[src/rtl/serial_sub_pkg.sv]
// Shared types and helpers for the bit-serial subtractor.
package serial_sub_pkg;

    // Controller states; encodings match the original constants.
    typedef enum logic [1:0] {
        IDLE  = 2'd0,
        SHIFT = 2'd1,
        DONE  = 2'd2
    } state_t;

    // Ceiling log2, used to size the bit counter.
    function automatic int unsigned clog2(input int unsigned value);
        int unsigned r;
        int unsigned v;
        r = 0;
        v = (value > 0) ? value - 1 : 0;
        while (v > 0) begin
            r = r + 1;
            v = v >> 1;
        end
        return r;
    endfunction

endpackage

[src/rtl/serial_sub_fs.sv]
// Combinational full-subtractor cell: d = x - y - bi, with borrow-out bo.
module serial_sub_fs (
    input  logic x,
    input  logic y,
    input  logic bi,
    output logic d,
    output logic bo
);

    // Difference bit and borrow-out of one bit position.
    always_comb begin
        d  = x ^ y ^ bi;
        bo = (~x & y) | (~x & bi) | (y & bi);
    end

endmodule

[src/rtl/serial_sub.sv]
// Bit-serial WIDTH-bit subtractor, LSB first, one bit per clock.
module serial_sub
    import serial_sub_pkg::*;
#(
    parameter int unsigned WIDTH = 8
) (
    input  logic             clk,
    input  logic             rst_n,
    input  logic             start,
    input  logic [WIDTH-1:0] a,
    input  logic [WIDTH-1:0] b,
    input  logic             bin,
    output logic             busy,
    output logic             done,
    output logic [WIDTH-1:0] diff,
    output logic             bout
);

    localparam int unsigned CW = clog2(WIDTH) + 1;
    localparam logic [CW-1:0] LAST = CW'(WIDTH - 1);

    state_t           state_q, state_d;
    logic [CW-1:0]    cnt_q, cnt_d;
    logic [WIDTH-1:0] shift_a_q, shift_a_d;
    logic [WIDTH-1:0] shift_b_q, shift_b_d;
    logic             borrow_q, borrow_d;
    logic [WIDTH-1:0] result_q, result_d;
    logic [WIDTH-1:0] diff_q, diff_d;
    logic             bout_q, bout_d;

    logic fs_d;
    logic fs_bo;

    serial_sub_fs u_fs (
        .x  (shift_a_q[0]),
        .y  (shift_b_q[0]),
        .bi (borrow_q),
        .d  (fs_d),
        .bo (fs_bo)
    );

    // Next-state and datapath update for the controller.
    // The final bit is folded straight into diff/bout on the edge that enters
    // DONE, so the published result is already valid while done is high.
    always_comb begin
        state_d   = state_q;
        cnt_d     = cnt_q;
        shift_a_d = shift_a_q;
        shift_b_d = shift_b_q;
        borrow_d  = borrow_q;
        result_d  = result_q;
        diff_d    = diff_q;
        bout_d    = bout_q;
        case (state_q)
            IDLE: begin
                if (start) begin
                    shift_a_d = a;
                    shift_b_d = b;
                    borrow_d  = bin;
                    cnt_d     = '0;
                    state_d   = SHIFT;
                end
            end
            SHIFT: begin
                result_d  = {fs_d, result_q[WIDTH-1:1]};
                shift_a_d = shift_a_q >> 1;
                shift_b_d = shift_b_q >> 1;
                borrow_d  = fs_bo;
                cnt_d     = cnt_q + CW'(1);
                if (cnt_q == LAST) begin
                    diff_d  = {fs_d, result_q[WIDTH-1:1]};
                    bout_d  = fs_bo;
                    state_d = DONE;
                end
            end
            DONE: begin
                state_d = IDLE;
            end
            default: begin
                state_d = IDLE;
            end
        endcase
    end

    // State and datapath registers with asynchronous reset.
    always_ff @(posedge clk or negedge rst_n) begin
        if (!rst_n) begin
            state_q   <= IDLE;
            cnt_q     <= '0;
            shift_a_q <= '0;
            shift_b_q <= '0;
            borrow_q  <= 1'b0;
            result_q  <= '0;
            diff_q    <= '0;
            bout_q    <= 1'b0;
        end else begin
            state_q   <= state_d;
            cnt_q     <= cnt_d;
            shift_a_q <= shift_a_d;
            shift_b_q <= shift_b_d;
            borrow_q  <= borrow_d;
            result_q  <= result_d;
            diff_q    <= diff_d;
            bout_q    <= bout_d;
        end
    end

    // Status and result outputs decoded from registered state.
    always_comb begin
        busy = (state_q == SHIFT);
        done = (state_q == DONE);
        diff = diff_q;
        bout = bout_q;
    end

endmodule

[config.mk]
export PLATFORM = ihp-sg13g2
export DESIGN_NAME = serial_sub
export DESIGN_NICKNAME = d
export VERILOG_FILES = /design/src/rtl/serial_sub_pkg.sv /design/src/rtl/serial_sub_fs.sv /design/src/rtl/serial_sub.sv
export SDC_FILE = /design/constraint.sdc
export NUM_CORES = 1
export LEC_CHECK = 0
export BUFFER_PORTS_ARGS = -buffer_cell sg13g2_buf_1
export CAP_MARGIN = 20
export CORE_MARGIN = 24
export CORE_UTILIZATION = 59
export DETAILED_ROUTE_END_ITERATION = 12
export PLACE_DENSITY = 0.95
export SLEW_MARGIN = 20
export SYNTH_ARGS = -nofsm -noshare
export SYNTH_HDL_FRONTEND = slang
export SYNTH_SLANG_ARGS = --single-unit
[constraint.sdc]
create_clock -name clk -period 1.3 [get_ports clk]
set_input_delay 0.39 -clock clk [delete_from_list [all_inputs] [get_ports clk]]
set_output_delay 0.39 -clock clk [all_outputs]
set_load 0.03 [all_outputs]
==> reports/qor.txt, run 1 <==
Psw = 0.0009874 W
Hold depth = 1
Post-synth design cell area = 3182 µm²
Worst Max-Slew Pin Slew = 0.2397 ns
Syn_area_per_cell = 25.06 µm²
CP endpoint kind = flip-flop
Final WL = 5036 µm
Initial antenna violation count = 0
Initial Util = 0.6369
Switching power share of the total = 0.2341
Combinational power share = 0.280
Total GRT Usage = 0.05121
CORE AREA = 4997 µm²
Most frequent cells in the layout = 49 x mux2_1, 43 x buf_1, 39 x dfrbpq_1
Die Wd = 121.4 µm
Worst hold path class = flip-flop to flip-flop
Max Cap Violations = 0
Pwr Total = 0.004219 W
Final HPWL DP = 3890 µm
Hold path start = shift_a_q[7]
RSZ-0062 raised after global routing = no
Area delta synth->final = 13.51%
CTS Buffer Depth = 2
Fin crit period = 1.209 ns
Part of the power in registers = 0.599
Pwr Density = 1168 nW/µm²
Port buffer count = 30
Syn nets = 147
Max Freq = 827.0 MHz
CP max-delay cell = dfrbpq_1
TNS Setup = 0 ns
Crit path max fanout = 8
Final GP Congestion = 0.4742
Setup crit start kind = flip-flop
Simple-gate area share of the yosys netlist = 0.05929
Peak supply drop = 7015 µV
XOR/XNOR share of the synthesized area = 0.009122
WHS Endpoint = shift_a_q[7]
DR WL/cell = 27.98 µm
Via count = 1103
Final hold violation count = 0
DR iter-0 viols = 80
Syn Inst Count = 127
N_diodes = 0
DR pass1 iterations = 4
Fill count = 201
Fraction of layout cells with a size suffix above 1 = 0.09444
Num CTS Buffers = 9
Final Slew Violations = 0
Clk_skew = 0.002457 ns
Via-to-Cell Ratio = 6.128
Root buf cell = buf_4
Worst reg2reg path endpoint = diff[6]
Warnings, synthesis = 1
CP required = 1.41 ns
Buf+Inv Stages, Crit Path = 2
Crit path DAT = 1.32 ns
Outcome = completed
R2r setup slk = 0.09 ns
Gr ovfl total = 0
Clock power frac = 0.120
CP cell instances = nand2b_1 > buf_1 > nor3_2 > buf_2 > mux2_1
Yosys cell types = 20
Largest net degree at the start of global routing = 9
Setup Viol. Count Final = 0
Setup Crit Path Kind = flip-flop to flip-flop
FF+latch count, synth = 39
DRC violations left = 0
Max-fanout violation count = 0
Multiplexer share of the synthesized area = 0.2794
Internal = 0.003231 W
Post-route ant nets = 0
Clk Latency, worst-skew pair = 0.22 ns
CTS tree = built
RR Startpoint = state_q[0]
Nets = 201
Vias in the first global route = 1153
First-pass GRT wire length = 7790 µm
Sink Count = 39
Die height = 121.4 µm
H-tree depth = 3
Most common cell after layout, fill and taps aside = mux2_1
Register area share after synthesis = 0.6003
Largest family of logic cells by synthesized area = multiplexers
Delay of the slowest critical-path stage = 0.24 ns
Row count = 18
Slew margin rel. = 0.9044
Fraction of the mapped netlist area in compound gates = 0.01653
Hold Buf Count CTS = 0
Crit path max-delay family = buffers and inverters
Tapcells = 0
Io pins = 31
Final period utilization = 0.9301
Reg2reg path depth = 5
Leakage power = 111.1 nW
Reg clk slew, reported paths = 0.04 ns
Die area = 14750 µm²
==> state kept, by name, summed over array words and instances (netlist names) <==
register and count:
diff 8, shift_a_q 8, shift_b_q 8, result_q 7, cnt_q 4, state_q 2
borrow_q 1, bout 1
==> cell type report <==
| cell class | instances | area [µm²] | share of cell area |
|---|---|---|---|
| Clock buffer | 9 | 130.6 | 0.03616 |
| Clock inverter | 1 | 5.443 | 0.001507 |
| Inverter | 6 | 34.47 | 0.009543 |
| Multi-Input combinational cell | 76 | 1159 | 0.3209 |
| Sequential cell | 39 | 1911 | 0.5289 |
| Timing Repair Buffer | 49 | 372.0 | 0.1030 |
==> kinds of logic (layout without fill, tap and decap cells) <==
family,after synthesis,count (layout)
AOI/OAI and AO/OA,5,5
xor gates and xnor gates,2,2
and+or+nand+nor,20,20
buffers and inverters,12,65
muxes,49,49
DFF,39,39
==> per-layer routing <==
metal | vias up | wire (µm) | share of wire | global-route usage
Metal1 | 583 | - | - | -
Metal2 | 504 | 2881 | 0.57 | 0.1404
Metal3 | 16 | 2093 | 0.42 | 0.07269
Metal4 | 0 | 62 | 0.012 | 0
Metal5 | - | 0 | 0 | 0
==> synth_stat cells <==
cell      number  area share
nand2b_1       4       0.011
dfrbpq_1      39        0.60
and2_1         1      0.0029
inv_1          6       0.010
nor3_2         1      0.0051
nor3_1         3      0.0086
or2_1          1      0.0029
nand2_1        1      0.0023
nor2b_1        2      0.0057
xnor2_1        2      0.0091
a21oi_1        1      0.0029
nand3b_1       1      0.0040
a21o_1         2      0.0080
mux2_1        49        0.28
nand3_1        5       0.014
buf_2          3      0.0086
nor2_1         1      0.0023
o21ai_1        2      0.0057
buf_4          2      0.0091
buf_8          1      0.0074
==> worst max-delay path by stage <==
stage	start	to	slack (ns)	cells past startpoint
floorplan	start	shift_a_q[3]	0.33	4
global placement	start	shift_a_q[7]	0.21	6
detailed placement	start	cnt_q[1]	0.14	6
CTS	state_q[0]	busy	0.06	3
global route	state_q[0]	diff[6]	0.01	5
finish	state_q[0]	diff[6]	0.09	5
==> stage by stage <==
step | std cells | util | setup WS, ns | area (µm²) | hold slack [ns]
finish | 180 | 0.7229 | 0.09086 | 3612 | 0.3105
global route | 180 | 0.7229 | 0.01213 | 3612 | 0.3208
CTS | 180 | 0.7222 | 0.06439 | 3609 | 0.3149
detailed placement | 169 | 0.6935 | 0.1386 | 3466 | 0.3035
global placement | 169 | 0.6935 | 0.2139 | 3466 | 0.2999
floorplan | 127 | - | 0.3275 | 3182 | 0.2853
==> what timing repair did <==
action / 4_1_cts / 5_1_grt
setup endpoints to repair: 1 / 1
hold endpoints to repair: 0 / 0
setup buffers: 1 / 0
gates resized for setup: 0 / 2
==> power by group through the flow <==
stage / Clock (W) / Combinational [W] / Sequential, W
2_1_floorplan: 0 / 0.000828 / 0.00261
3_5_place_dp: 0 / 0.00117 / 0.00255
4_1_cts: 0.000517 / 0.00119 / 0.00253
5_1_grt: 0.000564 / 0.00129 / 0.00257
3_3_place_gp: 0 / 0.00113 / 0.00252
6_report: 0.000508 / 0.00118 / 0.00253
Note: power is estimated with default switching activity, not from simulation.
==> inputs of run 2 (changes only) <==
--- a/config.mk
+++ b/config.mk
@@ -10,6 +10,7 @@
 export CORE_MARGIN = 24
 export CORE_UTILIZATION = 59
 export DETAILED_ROUTE_END_ITERATION = 12
+export GPL_TIMING_DRIVEN = 0
 export PLACE_DENSITY = 0.95
 export SLEW_MARGIN = 20
 export SYNTH_ARGS = -nofsm -noshare
==> reports/qor.txt, run 2 (synthesis results as in run 1) <==
Pwr Total = 0.004349 W
CTS tree = built
Peak supply drop = 7340 µV
DR pass1 iterations = 4
Num CTS Buffers = 9
Port buffer count = 30
Final setup margin = 0.08395 ns
Setup repair bufs after CTS = 0
CORE AREA = 4997 µm²
CP required = 0.91 ns
Largest net degree at the start of global routing = 9
WHS = 0.3178 ns
Setup Viol. Count Final = 0
Most common cell after layout, fill and taps aside = mux2_1
Clk Latency, worst-skew pair = 0.22 ns
RSZ-0062 raised after global routing = no
Die area = 14750 µm²
Gr ovfl total = 0
Final instance area = 3663 µm²
Sink Count = 39
Fraction of layout cells with a size suffix above 1 = 0.1229
CP dominant cell by count = buf_8
Final GP Congestion = 0.4801
Crit. path cell count = 5
Vias in the first global route = 1240
Tapcells = 0
Max Freq = 822.3 MHz
Crit path max fanout = 8
Setup crit start kind = flip-flop
DR WL/cell = 30.90 µm
Hold path start = shift_a_q[7]
Max-fanout violation count = 0
Total GRT Usage = 0.05764
N_diodes = 0
Placed cell areas = 3487 µm²
H-tree depth = 3
Die height = 121.4 µm
Worst hold path class = flip-flop to flip-flop
Post-route ant nets = 0
Final hold violation count = 0
DR iter-0 viols = 89
Delay of the slowest critical-path stage = 0.20 ns
Setup Crit Path Kind = flip-flop to primary output
Clk_skew = 0.002401 ns
Buf+Inv Stages, Crit Path = 4
Pwr Density = 1187 nW/µm²
Final period utilization = 0.9354
Worst Max-Slew Pin Slew = 0.2617 ns
Reg2reg path depth = 5
CP cell instances = nand2b_1 > buf_4 > buf_8 > inv_2 > buf_8
Die Wd = 121.4 µm
Row count = 18
R2r setup slk = 0.12 ns
Worst Setup SP = state_q[1]
DP Cell Count = 169
Hold Buf Count CTS = 0
Crit path max-delay family = buffers and inverters
Most frequent cells in the layout = 49 x mux2_1, 39 x buf_1, 37 x dfrbpq_1
Final WL = 5531 µm
Hold depth = 1
Outcome = completed
Crit path DAT = 0.83 ns
CP endpoint kind = primary output
Via-to-Cell Ratio = 6.358
Via count = 1138
Pre-CTS WS = -0.07807 ns
Final Slew Violations = 0
Max Cap Violations = 0
Root buf cell = buf_4
Area delta synth->final = 15.11%
Initial Util = 0.6369
Nets = 200
CP max-delay cell = dfrbpq_2
Final cell count without fillers = 179
Fin crit period = 1.216 ns
CTS Buffer Depth = 2
Leakage power = 110.8 nW
RR Startpoint = cnt_q[0]
Final HPWL DP = 4242 µm
Initial antenna violation count = 0
Io pins = 31
Slew margin rel. = 0.8956
First-pass GRT wire length = 8755 µm
DRC violations left = 0
Reg clk slew, reported paths = 0.04 ns
==> run 2: cell types whose count changed in the layout (fill, tap and decap cells not counted), sizes merged <==
cell,before,now
buf,58,57
==> run 2: layer usage <==
metal   up-vias  routed length (µm)  global-route usage
Metal5        -                   0                   0
Metal4        0                  34                   0
Metal3        8                2226             0.07867
Metal2      548                3270              0.1621
Metal1      582                   -                   -
==> run 2: worst register-to-register path, stage delays in order (launching register included) <==
cell	delay, ns
dfrbpq_1	0.23
nand3_1	0.21
nor3_2	0.16
buf_8	0.12
buf_2	0.14
mux2_1	0.19
==> run 2: worst paths after layout <==
| path | endpoint |
|---|---|
| worst min register to register | shift_a_q[7] |
| worst min-delay path | shift_a_q[7] |
| worst max register to register | diff[6] |
| max in group asynchronous | shift_a_q[5] |
| min in group asynchronous | result_q[6] |
| worst max-delay path | busy |
==> run 2: repair_timing <==
item / in CTS / in global routing
cloned: 0 / 0
pin swaps: 0 / 0
resized for setup: 6 / 4
setup endpoints to repair: 9 / 7
==> run 2: cell type report <==
| class | count | area, µm² |
|---|---|---|
| plain buffers | 6 | 79.83 |
| inverters | 6 | 34.47 |
| flip-flops and latches | 39 | 1914 |
| clock inverters | 1 | 5.443 |
| repair buffers | 42 | 339.3 |
| multi-input cells | 76 | 1159 |
| fillers | 201 | 1334 |
| clock buffers | 9 | 130.6 |
==> run 2: report_power, final <==
group	switching, W	internal, W
combinational	0.000565	0.000728
clock	0.000253	0.000255
sequential	0.000226	0.00232
total	0.00104	0.00330
==> run 2: metrics by stage <==
step / utilization / TNS, ns
2_1_floorplan: - / 0
3_3_place_gp: 0.6805 / -7.891
3_5_place_dp: 0.6979 / -0.7633
4_1_cts: 0.7288 / 0
5_1_grt: 0.7331 / 0
6_report: 0.7331 / 0
==> inputs of run 3 (changes only) <==
--- a/config.mk
+++ b/config.mk
@@ -8,11 +8,12 @@
 export BUFFER_PORTS_ARGS = -buffer_cell sg13g2_buf_1
 export CAP_MARGIN = 20
 export CORE_MARGIN = 24
-export CORE_UTILIZATION = 59
+export CORE_UTILIZATION = 60
 export DETAILED_ROUTE_END_ITERATION = 12
 export GPL_TIMING_DRIVEN = 0
 export PLACE_DENSITY = 0.95
 export SLEW_MARGIN = 20
 export SYNTH_ARGS = -nofsm -noshare
 export SYNTH_HDL_FRONTEND = slang
+export SYNTH_HIERARCHICAL = 1
 export SYNTH_SLANG_ARGS = --single-unit
==> reports/qor.txt, run 3 <==
Tapcells = 0
Outcome = completed
Worst hold path class = flip-flop to flip-flop
Total GRT Usage = 0.05290
Clk Latency, worst-skew pair = 0.22 ns
Syn nets = 150
Area delta synth->final = 16.83%
Hold depth = 1
Register area share after synthesis = 0.5906
DRC violations left = 0
CP required = 1.40 ns
Setup Crit Path Kind = flip-flop to flip-flop
DP Cell Count = 172
First-pass GRT wire length = 8244 µm
Max-fanout violation count = 0
Most common cell after layout, fill and taps aside = mux2_1
Nets = 204
Psw = 0.001211 W
Via count = 1116
Yosys cell types = 20
CTS Buffer Depth = 2
Simple-gate area share of the yosys netlist = 0.05440
Syn Inst Count = 130
Vias in the first global route = 1242
Most common cell in the netlist = mux2_1
Root buf cell = buf_4
CORE AREA = 4964 µm²
Worst reg2reg path endpoint = shift_a_q[5]
Reg2reg path depth = 7
Pwr Density = 1324 nW/µm²
Final cell count without fillers = 183
Final WL = 5244 µm
R2r setup slk = 0.07 ns
Fin crit period = 1.235 ns
WHS Endpoint = diff[3]
Slew margin rel. = 0.9069
Final GP Congestion = 0.5056
N_diodes = 0
Leakage power = 104.6 nW
Die area = 14750 µm²
Warnings, synthesis = 4
Die Wd = 121.4 µm
Via-to-Cell Ratio = 6.098
DR WL/cell = 28.66 µm
Peak supply drop = 12960 µV
Max Cap Violations = 0
Reg clk slew, reported paths = 0.04 ns
Initial Util = 0.6517
Top-area cell type share of the netlist area = 0.5906
Most frequent cells in the layout = 48 x mux2_1, 37 x dfrbpq_1, 36 x buf_1
DR iter-0 viols = 34
Gr ovfl total = 0
Fraction of the mapped netlist area in compound gates = 0.03307
DR WL Metal4 = 42 µm
CP endpoint kind = flip-flop
Max Freq = 810.0 MHz
Combinational power share = 0.368
Dominant cells by area after synthesis = dfrbpq_1 59%, mux2_1 27%, buf_4 2.2%
Largest family of logic cells by synthesized area = multiplexers
RR Startpoint = state_q[0]
Final Slew Violations = 0
Worst Max-Slew Pin Slew = 0.2334 ns
Setup Viol. Count Final = 0
Final hold violation count = 0
Die height = 121.4 µm
Multiplexer share of the synthesized area = 0.2692
Crit path DAT = 1.34 ns
CTS tree = built
RSZ-0062 raised after global routing = no
Sink Count = 39
Hold path start = diff[3]
Syn_area_per_cell = 24.89 µm²
Initial antenna violation count = 0
Post-synth design cell area = 3235 µm²
Final HPWL DP = 4022 µm
Crit path max fanout = 8
WHS = 0.3167 ns
Port buffer count = 30
H-tree depth = 3
Post-synth top cells = 48 x mux2_1, 39 x dfrbpq_1, 7 x o21ai_1
Hold Buf Count CTS = 0
Row count = 18
FF+latch count, synth = 39
Metal3 wire length = 2206 µm
Largest net degree at the start of global routing = 9
Part of the power in registers = 0.530
XOR/XNOR share of the synthesized area = 0.008974
Clk_skew = 0.002075 ns
Ys flop type = dfrbpq_1
Setup crit start kind = flip-flop
Io pins = 31
Fraction of layout cells with a size suffix above 1 = 0.1639
Post-route ant nets = 0
Switching power share of the total = 0.2421
Num CTS Buffers = 9
Internal = 0.003793 W
Clock power frac = 0.101
DR pass1 iterations = 4
Metal2 WL = 2995 µm
Final period utilization = 0.9497
Area leader, netlist = dfrbpq_1
## run 3: routing by layer
| layer | track usage | up-vias | share of wire |
|---|---|---|---|
| Metal1 | - | 596 | - |
| Metal2 | 0.1400 | 512 | 0.57 |
| Metal3 | 0.07891 | 8 | 0.42 |
| Metal4 | 0 | 0 | 0.0080 |
| Metal5 | 0 | - | 0 |
## run 3: cell families after synthesis
| kind of cell | count (synthesis) |
|---|---|
| xor gates and xnor gates | 2 |
| and+or+nand+nor | 19 |
| DFF | 39 |
| buffers and inverters | 11 |
| muxes | 48 |
| AOI/OAI and AO/OA | 11 |
## run 3: power by group through the flow
| stage | clock, W | combinational, W | sequential (W) |
|---|---|---|---|
| final | 0.000508 | 0.00184 | 0.00265 |
| after detailed placement | 0 | 0.00166 | 0.00268 |
| after floorplan | 0 | 0.00123 | 0.00273 |
| after global placement | 0 | 0.00157 | 0.00265 |
| after global routing | 0.000566 | 0.00199 | 0.00270 |
| after CTS | 0.000519 | 0.00188 | 0.00265 |
## run 3: worst max-delay path, cell delays in order (launching register included)
cell	delay, ns
dfrbpq_2	0.19
buf_1	0.15
nor2_2	0.13
or2_1	0.11
buf_4	0.13
buf_8	0.09
buf_2	0.14
mux2_1	0.19
## run 3: cell type report
type | instances | area, µm²
buffer | 6 | 114.3
sequential | 39 | 1914
timing repair buffer | 44 | 395.5
fill | 190 | 1185
clock inverter | 1 | 5.443
inverter | 4 | 27.22
clock buffer | 9 | 130.6
multi-input combinational | 80 | 1192
## run 3: worst max path at each step
stage                     slack [ns]            to  startpoint  cells after the start
after floorplan                 0.29  shift_a_q[0]       start                      5
after global placement         -0.21  shift_a_q[1]       rst_n                      1
after detailed placement       -0.11  shift_a_q[5]       start                      7
after CTS                     0.0007          busy  state_q[1]                      6
after global routing           0.009          done  state_q[1]                      4
final                           0.07  shift_a_q[5]  state_q[0]                      7
## run 3: per-stage QoR
stage	instance area, µm²	power, W	utilization	setup slack [ns]	TNS [ns]
floorplan	3235	0.003952	-	0.2878	0
global placement	3453	0.004214	0.6955	-0.2065	-7.879
detailed placement	3540	0.004338	0.7131	-0.1110	-0.7720
CTS	3779	0.005046	0.7613	0.0006875	0
global route	3779	0.005261	0.7613	0.008599	0
finish	3779	0.005005	0.7613	0.06538	0
## run 3: timing repair
action | CTS | global route
gates resized for setup | 16 | 6
setup buffers | 2 | 0
endpoints found under the setup margin | 10 | 13
